<file path="config.mk">
export PLATFORM = asap7
export DESIGN_NAME = msd_serial_mac
export DESIGN_NICKNAME = d
export VERILOG_FILES = /design/src/rtl/msd_serial_mac.sv
export SDC_FILE = /design/constraint.sdc
export NUM_CORES = 1
export LEC_CHECK = 0
export BUFFER_PORTS_ARGS = -buffer_cell BUFx2_ASAP7_75t_R
export CORE_AREA = 1 1 21.1 21.3
export CORNER = TC
export DETAILED_ROUTE_END_ITERATION = 8
export DIE_AREA = 0 0 22.1 22.3
export MAX_ROUTING_LAYER = M5
export PLACE_DENSITY = 0.89
export SLEW_MARGIN = 25
export SYNTH_ARGS = -nofsm -noshare
export SYNTH_HDL_FRONTEND = slang
export SYNTH_SLANG_ARGS = --single-unit
</file>
<file path="constraint.sdc">
# times in ps, capacitances in fF
create_clock -name clk -period 835 [get_ports clk]
set_input_delay 167 -clock clk [delete_from_list [all_inputs] [get_ports clk]]
set_output_delay 167 -clock clk [all_outputs]
set_load 0.5 [all_outputs]
</file>
<file path="src/rtl/msd_serial_mac.sv">
// Multi-lane term-serial MAC: latches LANES activations, then accumulates +/-(act << shift) per lane.
// Define MSD_MAC_SAT_EN for saturating accumulation; the default build wraps modulo 2^PSU_DW.
`ifndef HW_IDX_DW
`define HW_IDX_DW 3
`endif
`ifndef HW_ACT_DW
`define HW_ACT_DW 8
`endif
`ifndef HW_PSU_DW
`define HW_PSU_DW 24
`endif

module msd_serial_mac #(
   parameter int IDX_DW    = `HW_IDX_DW,
   parameter int ACT_DW    = `HW_ACT_DW,
   parameter int PSU_DW    = `HW_PSU_DW,
   parameter int LANES     = 4,
   parameter int MAX_TERMS = 4
) (
   input  logic                     clk,
   input  logic                     rst,
   input  logic                     act_valid,
   output logic                     act_ready,
   input  logic [LANES*ACT_DW-1:0]  act_in,
   input  logic                     term_valid,
   output logic                     term_ready,
   input  logic [IDX_DW-1:0]        term_in,
   input  logic                     term_last,
   output logic                     out_valid,
   input  logic                     out_ready,
   output logic [LANES*PSU_DW-1:0]  psu_out,
   output logic                     err_ovf
);

   localparam int SH_DW  = IDX_DW - 1;
   localparam int CNT_DW = $clog2(MAX_TERMS + 1);

   typedef enum logic [1:0] {
      IDLE,
      RUN,
      DONE
   } state_t;

   state_t                          state_q, state_d;
   logic [LANES-1:0][ACT_DW-1:0]    act_q, act_d;
   logic [LANES-1:0][PSU_DW-1:0]    acc_q, acc_d;
   logic [CNT_DW-1:0]               cnt_q, cnt_d;
   logic                            err_q, err_d;

   logic [LANES-1:0][PSU_DW-1:0]    mag;
   logic [LANES-1:0][PSU_DW-1:0]    addend;
   logic [LANES-1:0][PSU_DW-1:0]    sum;
   logic [CNT_DW-1:0]               cnt_inc;
   logic                            term_neg;
   logic [SH_DW-1:0]                term_sh;
   logic                            term_nop;

   assign term_neg = term_in[IDX_DW-1];
   assign term_sh  = term_in[SH_DW-1:0];
   // An all-ones shift field encodes a zero weight: it counts as a term but adds nothing.
   assign term_nop = &term_sh;
   assign cnt_inc  = cnt_q + CNT_DW'(1);

`ifdef MSD_MAC_SAT_EN
   localparam logic [PSU_DW-1:0] POS_MAX = {1'b0, {(PSU_DW-1){1'b1}}};
   localparam logic [PSU_DW-1:0] NEG_MIN = {1'b1, {(PSU_DW-1){1'b0}}};
   logic [LANES-1:0][PSU_DW:0]      wide;
`endif

   always_comb begin
      for (int i = 0; i < LANES; i++) begin
         mag[i] = {{(PSU_DW-ACT_DW){1'b0}}, act_q[i]} << term_sh;
         if (term_nop) begin
            addend[i] = '0;
         end else if (term_neg) begin
            addend[i] = ~mag[i] + PSU_DW'(1);
         end else begin
            addend[i] = mag[i];
         end
`ifdef MSD_MAC_SAT_EN
         // One extra bit exposes signed overflow; clamp toward the sign of the true result.
         wide[i] = {acc_q[i][PSU_DW-1], acc_q[i]} + {addend[i][PSU_DW-1], addend[i]};
         if (wide[i][PSU_DW] != wide[i][PSU_DW-1]) begin
            sum[i] = wide[i][PSU_DW] ? NEG_MIN : POS_MAX;
         end else begin
            sum[i] = wide[i][PSU_DW-1:0];
         end
`else
         sum[i] = acc_q[i] + addend[i];
`endif
      end
   end

   always_comb begin
      state_d = state_q;
      act_d   = act_q;
      acc_d   = acc_q;
      cnt_d   = cnt_q;
      err_d   = 1'b0;
      unique case (state_q)
         IDLE: begin
            if (act_valid) begin
               act_d   = act_in;
               acc_d   = '0;
               cnt_d   = '0;
               state_d = RUN;
            end
         end
         RUN: begin
            if (term_valid) begin
               acc_d = sum;
               cnt_d = cnt_inc;
               if (term_last) begin
                  state_d = DONE;
               end else if (cnt_inc == CNT_DW'(MAX_TERMS)) begin
                  state_d = DONE;
                  err_d   = 1'b1;
               end
            end
         end
         DONE: begin
            if (out_ready) begin
               state_d = IDLE;
            end
         end
         default: begin
            state_d = IDLE;
         end
      endcase
   end

   always_ff @(posedge clk) begin
      if (rst) begin
         state_q <= IDLE;
         act_q   <= '0;
         acc_q   <= '0;
         cnt_q   <= '0;
         err_q   <= 1'b0;
      end else begin
         state_q <= state_d;
         act_q   <= act_d;
         acc_q   <= acc_d;
         cnt_q   <= cnt_d;
         err_q   <= err_d;
      end
   end

   assign act_ready  = (state_q == IDLE);
   assign term_ready = (state_q == RUN);
   assign out_valid  = (state_q == DONE);
   assign psu_out    = acc_q;
   assign err_ovf    = err_q;

endmodule

</file>
Word-level counts from Yosys, hierarchy flattened. Cells that the tools add are included.

Output and inout bits: 100. Register bits after elaboration: 134.

Shift operators: 4. Mux-type cells: 21. Equality and inequality tests: 7. Reduce and logical (&&, ||, !) cells: 7. Bitwise gates (word level): 6. Add/sub/neg operators: 9.

Operators with widths (number): 24-bit 2-to-1 mux (8); 96-bit 2-to-1 mux (2); 96-bit case mux with 2 select lines (1); 24-bit by 1-bit adder with 24-bit output (second input constant) (4); 24-bit adder (4); 24-bit NOT (4); 8-bit by 2-bit left shift with 24-bit output (4); 2-bit 2-to-1 mux (5); 3-bit 2-to-1 mux (2); 2-bit case mux with 3 select lines (1); 3-bit case mux with 2 select lines (1); 2-bit inequality test (second input constant) (2); 2-bit AND reduction (2); 4-bit AND reduction (1); 4-bit OR reduction (1); 3-bit by 1-bit adder with 3-bit output (second input constant) (1); 3-bit == test (second input constant) (1); 3-bit by 1-bit inequality test with 1-bit output (second input constant) (1); 3-bit AND reduction (1); 2-bit by 1-bit == test with 1-bit output (second input constant) (1); 2-bit == test (second input constant) (1); 2-bit zero test (1); 2-bit by 1-bit inequality test with 1-bit output (second input constant) (1); 1-bit NOT (2); other kinds (2) (2).

Logic depth before layout (Yosys ltp). Gate-level depths: netlist of the first run.

Word-level depth: 8. Depth in mapped cells: 23.

Worst setup path after synthesis of the first run. No wires, ideal clock.

Path type: input to register. Start point: in term_in[0]. End point: reg acc_q, in the netlist psu_out[88]. Slack: 17.1 ps. Required time: 817.1 ps. Data arrival time: 800.0 ps. Cell stages on the path: 22. Cells stage by stage: BUFx6f > BUFx4f > BUFx3 > BUFx2 > BUFx2 > BUFx2 > AO21x1 > AO222x2 > AOI21x1 > FAx1 > INVx1 > FAx1 > OR4x1 > AO33x2 > AND2x2 > OA211x2 > OA221x2 > BUFx2 > NAND2x1 > OA211x2 > OA21x2 > OA21x2.

Longest elaborated chain between the ends: 8. Elaborated cells on any way between the ends: 9. Classes of those cells: add/sub (2); shift (1); mux (4); bitwise (1); reduce/logical (1).

RTL lines: start, declared (RTL line 27) `input logic [IDX_DW-1:0] term_in,`; 8-bit by 2-bit left shift with 24-bit output (RTL line 72) `mag[i] = {{(PSU_DW-ACT_DW){1'b0}}, act_q[i]} << term_sh;`; 24-bit NOT (RTL line 76) `addend[i] = ~mag[i] + PSU_DW'(1);`; 24-bit by 1-bit adder with 24-bit output (RTL line 76); 24-bit 2-to-1 mux (RTL line 75) `end else if (term_neg) begin`; 24-bit 2-to-1 mux (*) (RTL line 73) `if (term_nop) begin`; 24-bit adder (*) (RTL line 89) `sum[i] = acc_q[i] + addend[i];`; 96-bit 2-to-1 mux (*) (RTL line 110) `if (term_valid) begin`; 96-bit case mux with 2 select lines (*) (RTL line 100) `unique case (state_q)`; end signal, assigned (RTL line 136) `acc_q <= '0;`; end signal, assigned (RTL line 142) `acc_q <= acc_d;`; end, declared (RTL line 46) `logic [LANES-1:0][PSU_DW-1:0] acc_q, acc_d;`.

Every way passes the cells marked *; elsewhere a longest branch is shown, timed or not. The select of a mux whose other input is x is not followed. A chain may end at the register's enable or synchronous reset.

Final worst setup path of the first run.
Start point: in term_in[0]. End point: reg acc_q, in the netlist psu_out[66].

Same word-level chain as after synthesis.

==> metrics.yaml, run 1 <==
synth:
  ys.warnings.count: 1
  synth_cells: 1895
  yosysSeqAreaShare_pct: 17.6
  synthArstFlopShare_pct: 0
  synth_seq_cells: 134
  syn_area_um2: 222
  ys.flop_type: "DFFHQNx1"
  syn_area_per_cell_um2: 0.117
  synth_nets: 1945
  yosysUniqueCellTypes: 48
sta:
  setup_tns_ps: 0
  post-route-period-util_pct: 85.4
  hold_violations: 0
  worst_slew_pin_slew_ps: 196
  finClkSkew_ps: 6.51
  slew_headroom_pct: 38.9
  finalCriticalPeriod_ps: 713
  rsz0062_at_grt: "no"
  fmax_ghz: 1.40
  finalMaxSlewViolations: 0
  setup_viol: 0
clock_network:
  htreeDepth: 4
  clk_latency_ps: 90
  ctsResizeCount: 0
  max-clock-path-buffers: 2
  clkTransAtPathRegs_ps: 16
  tritoncts: "built"
  ctsHoldBuffers: 0
  clock_sinks: 134
  cts_made_buffers: 17
  post-cts-setup-buffers: 0
  root_buffer: "BUFx4"
power_and_ir_drop:
  peakVddDrop_v: 0.00145
  p_leak_uw: 0.209
  p_per_area_nw_per_um2: 3410
  finalPower_uw: 795
place:
  place_inst: 2042
  gp_congestion: 0.697
  dp_hpwl_um: 3930
  numPortBuffers: 140
detailed_routing:
  vias: 19039
  ant_nets: 0
  drt_first_pass_iters: 4
  initialDrtViolationCount: 549
  wirelength_um: 5480
  drcViolationCount: 0
  wl_m2_um: 1920
  m3_length_um: 2700
  routed_via_density: 9.18
  wl_per_cell_um: 2.64
  m4_length_um: 749
setup_path:
  path_max_fanout: 31
  end_kind: "flip-flop"
  worstPathRequired_ps: 906
  critPathKind: "in -> reg"
  cp.arrival_ps: 784
  critPathLaunchType: "input port"
outcome:
  outcome: "finished clean"
flow_run:
  drv_cap: 0
global_routing:
  track_usage_pct: 16.9
  grt_pass1_vias: 16731
  grt_max_degree: 76
  overflow: 0
  grt_pass1_wl_um: 8480
layout:
  final_common_cell: "INVx1"
  final_cell_mix: "159 x INVx1, 151 x AO21x1, 139 x BUFx2"
  fin_nets: 1963
  final_cells: 2073
  syn_to_final_growth_pct: 4.97
  drive_above_1_share_pct: 36.2
  antenna_cells: 0
  n_fill_cell: 2016
floorplan:
  core_region_area_um2: 400
  rows: 74
  die_y_um: 22.3
  die-area_um2: 493
  io_pins: 141
  floorplan.initialDensity_pct: 55.5
  die_w_um: 22.1
min_path:
  holdCritPathClass: "reg -> reg"
## flip-flops by register name (all words and copies together) (netlist names)
name,cells
psu_out,96
act_q,32
cnt_q,3
state_q,2
err_ovf,1
## logic make-up (layout without fill, tap and decap cells)
logic type | Yosys count | count (layout) | synth area share (%)
buffers and inverters | 329 | 359 | 9.09
AOI/OAI and AO/OA | 684 | 684 | 39.2
DFF | 134 | 134 | 17.6
and+or+nand+nor | 681 | 681 | 29.2
adders and majority gates | 19 | 19 | 1.42
xor gates and xnor gates | 48 | 48 | 3.47
## critical path, stage by stage
cell and delay [ps]:
BUFx3 33, BUFx6f 38, BUFx6f 35, AND2x2 33, AOI211x1 13, AO21x1 28, AND2x2 23, FAx1 30
FAx1 49, FAx1 55, MAJx2 41, MAJx2 27, AO211x2 30, AND2x2 25, AOI221x1 35, OA211x2 58
AOI21x1 16, OA31x2 30
## cell usage after synthesis, types with 11 or more instances
cell type | instances | area (um2)
NOR2x1 | 68 | 5.95
AND2x2 | 93 | 8.14
DFFHQNx1 | 134 | 39.1
OR3x1 | 97 | 8.49
AO32x1 | 19 | 2.22
XNOR2x2 | 39 | 6.25
NAND3x1 | 15 | 2.41
AO21x1 | 152 | 13.3
AO211x2 | 25 | 5.83
NOR3x1 | 19 | 3.05
OR4x1 | 49 | 5.00
AO31x2 | 11 | 2.57
AND5x1 | 20 | 2.33
OA21x2 | 100 | 10.2
OA31x2 | 26 | 5.69
NAND2x1 | 110 | 9.62
BUFx2 | 153 | 11.2
AO221x1 | 27 | 3.94
AND3x1 | 100 | 8.75
INVx1 | 160 | 7.00
AND4x1 | 43 | 4.39
OAI21x1 | 53 | 6.18
OR5x1 | 32 | 3.73
AOI21x1 | 50 | 5.83
OR2x2 | 34 | 2.97
AOI211x1 | 36 | 6.30
OA211x2 | 126 | 14.7
AOI221x1 | 19 | 3.88
## report_power, final
group          switching, uW  internal, uW
clock                   87.5           172
combinational            168           138
sequential              21.8           208
total                    277           517
## metrics by stage
| stage | cell area (um2) | setup slack, ps | hold WS (ps) | utilization, % |
|---|---|---|---|---|
| 2_1_floorplan | 222 | 17.1 | 58.7 | - |
| 6_report | 233 | 122 | 62.0 | 58.2 |
| 3_5_place_dp | 226 | 48.7 | 62.6 | 56.5 |
| 3_3_place_gp | 226 | 63.7 | 61.2 | 56.5 |
| 5_1_grt | 233 | 114 | 66.0 | 58.2 |
| 4_1_cts | 233 | 140 | 62.7 | 58.2 |
## final cells by class
type / count / area, um2 / area share, %
tap: 148 / 4.32 / 1.85
sequential: 134 / 39.1 / 16.8
timing repair buffer: 167 / 12.8 / 5.50
multi-input combinational: 1432 / 163 / 69.8
clock inverter: 3 / 0.277 / 0.119
clock buffer: 28 / 6.69 / 2.87
inverter: 161 / 7.09 / 3.04
## per-layer routing
metal	up-vias	GRT usage, %	share of wire [%]
M1	7064	-	-
M2	10217	30.6	35
M3	1601	26.4	49
M4	157	3.52	14
M5	0	2.39	1.9
M6	0	-	0
M7	-	-	0
## worst paths after layout
path                            start                  endpoint  slack, ps  cells past startpoint
max reg2reg    act_q[25]$_SDFFE_PP0P_  psu_out[88]$_SDFFE_PP0P_        178                     16
max                        term_in[0]  psu_out[66]$_SDFFE_PP0P_        122                     18
min          psu_out[23]$_SDFFE_PP0P_  psu_out[23]$_SDFFE_PP0P_         62                      1
min reg2reg  psu_out[23]$_SDFFE_PP0P_  psu_out[23]$_SDFFE_PP0P_         62                      1
No activity file was read; power rests on OpenSTA's default activity.
==> run 2: changes to the inputs <==
==> constraint.sdc (replaced) <==
# times in ps, capacitances in fF
create_clock -name clk -period 640 [get_ports clk]
set_input_delay 128 -clock clk [delete_from_list [all_inputs] [get_ports clk]]
set_output_delay 128 -clock clk [all_outputs]
set_load 0.5 [all_outputs]
==> run 2 against run 1 <==
  * Largest power group unchanged
  * Via count increased by 6.6%
  * Setup slack got worse by 100 ps
  * Combinational power is 54% higher
  * Highest routed layer unchanged
  * Global-route usage is 1.3 points higher
==> metrics.yaml, run 2 (synthesized netlist as in run 1, its figures left out) <==
outcome:
  outcome: "finished clean"
detailed_routing:
  m3_length_um: 2960  # +9.5%
  drcViolationCount: 0  # unchanged
  drt_first_pass_iters: 4  # unchanged
  routed_via_density: 8.73  # -5.0%
  wl_m2_um: 1910  # -0.62%
  m4_length_um: 812  # +8.4%
  ant_nets: 0  # unchanged
  vias: 20294  # +6.6%
  wirelength_um: 5860  # +6.9%
  initialDrtViolationCount: 620  # +13%
  wl_per_cell_um: 2.52  # -4.7%
global_routing:
  overflow: 0  # unchanged
  track_usage_pct: 18.2  # +1.3 points
  grt_max_degree: 76  # unchanged
  grt_pass1_wl_um: 9120  # +7.6%
  grt_pass1_vias: 18143  # +8.4%
clock_network:
  post-cts-setup-buffers: 0  # unchanged
  clock_sinks: 134  # unchanged
  clk_latency_ps: 94  # +4 ps
  root_buffer: "BUFx4"
  clkTransAtPathRegs_ps: 18  # +2 ps
  tritoncts: "built"
  max-clock-path-buffers: 2  # unchanged
  ctsHoldBuffers: 0  # unchanged
  htreeDepth: 4  # unchanged
  ctsResizeCount: 0  # unchanged
  cts_made_buffers: 17  # unchanged
layout:
  finalInstanceArea_um2: 256  # +9.7%
  drive_above_1_share_pct: 43.7  # +7.5 points
  final_common_cell: "BUFx3"
  syn_to_final_growth_pct: 15.2
  final_cell_mix: "257 x BUFx3, 158 x INVx1, 151 x AO21x1"
  antenna_cells: 0  # unchanged
  largest_register_ffs: 96  # unchanged
  fin_nets: 2214  # +13%
  fin_util_pct: 63.9  # +5.6 points
sta:
  finalMaxSlewViolations: 0  # unchanged
  rsz0062_at_grt: "no"
  finalCriticalPeriod_ps: 618
  fin_hold_ws_ps: 61.4  # -0.677 ps
  post-route-period-util_pct: 96.6
  setup_viol: 0  # unchanged
  fin_ws_ps: 21.9  # -100 ps
  fmax_ghz: 1.62
  worst_slew_pin_slew_ps: 192  # -3.19 ps
  slew_headroom_pct: 39.9  # +1.0 points
  hold_violations: 0  # unchanged
  finClkSkew_ps: 9.41  # +2.91 ps
power_and_ir_drop:
  finalPower_uw: 1080  # +35%
  peakVddDrop_v: 0.00155  # +6.4%
  p_leak_uw: 0.247  # +18%
  p_per_area_nw_per_um2: 4210  # +23%
floorplan:
  io_pins: 141  # unchanged
  die_y_um: 22.3  # unchanged
  floorplan.initialDensity_pct: 55.5  # unchanged
  die-area_um2: 493  # unchanged
  die_w_um: 22.1  # unchanged
  core_region_area_um2: 400  # unchanged
  rows: 74  # unchanged
flow_run:
  drv_cap: 0  # unchanged
setup_path:
  path_max_fanout: 53  # +71%
  cp.arrival_ps: 685  # -99 ps
  end_kind: "flip-flop"
  worstPathRequired_ps: 707  # -199 ps
  critPathLaunchType: "input port"
  critPathKind: "in -> reg"
place:
  numPortBuffers: 140  # unchanged
  placed_cell_area_um2: 249  # +10%
  dp_hpwl_um: 4320  # +9.9%
  post-place-ws_ps: -54.7  # -103 ps
  gp_congestion: 0.686  # -1.6%
min_path:
  holdCritPathClass: "in -> reg"
-- run 2: cell count changes in the layout (fill, tap and decap cells not counted), moves of 3 or more --
cell,previous run,this run
BUFx6f,4,22
BUFx3,24,257
INVx6,0,3
BUFx10,21,17
-- run 2: final cells by class --
class / instances / area [um2]
sequential: 134 / 39.1
inverter: 161 / 7.10
tap: 148 / 4.32
clock inverter: 8 / 0.802
fill: 1907 / 145
timing repair buffer: 418 / 35.8
clock buffer: 24 / 5.55
multi-input combinational: 1432 / 163
-- run 2: where the power goes --
part / total (uW) / switching [uW] / internal [uW]
Sequential: 296 / 25.4 / 271
Clock: 311 / 119 / 191
Combinational: 469 / 237 / 232
-- run 2: final timing paths --
| kind | start | to | slack, ps | cells past startpoint |
|---|---|---|---|---|
| setup / recovery | term_in[0] | psu_out[60]$_SDFFE_PP0P_ | 22 | 18 |
| hold / removal | term_last | err_ovf$_SDFF_PP0_ | 61 | 3 |
| setup reg to reg | act_q[24]$_SDFFE_PP0P_ | psu_out[94]$_SDFFE_PP0P_ | 29 | 17 |
| hold reg to reg | psu_out[23]$_SDFFE_PP0P_ | psu_out[23]$_SDFFE_PP0P_ | 62 | 1 |
-- run 2: routing by layer --
| layer | vias up | global-route usage, % | share of wire [%] |
|---|---|---|---|
| M1 | 7568 | - | - |
| M2 | 10822 | 31.2 | 33 |
| M3 | 1718 | 29.3 | 51 |
| M4 | 186 | 3.94 | 14 |
| M5 | 0 | 3.17 | 3.0 |
| M6 | 0 | - | 0 |
| M7 | - | - | 0 |
-- run 2: worst max-delay path: stages --
cell	delay, ps
BUFx3	28
BUFx3	35
BUFx6f	39
OR2x2	36
OR3x1	20
OAI21x1	11
AO21x1	27
FAx1	46
FAx1	43
MAJx2	38
MAJx2	30
AO211x2	27
BUFx3	19
AO221x1	33
NAND3x1	21
XNOR2x2	40
OA211x2	32
AOI211x1	16
-- run 2: metrics by stage --
step                setup TNS, ps  instances
CTS                             0       2325
finish                          0       2325
detailed placement          -1702       2293
floorplan                   -1160       1895
global route                    0       2325
global placement            -1192       2293
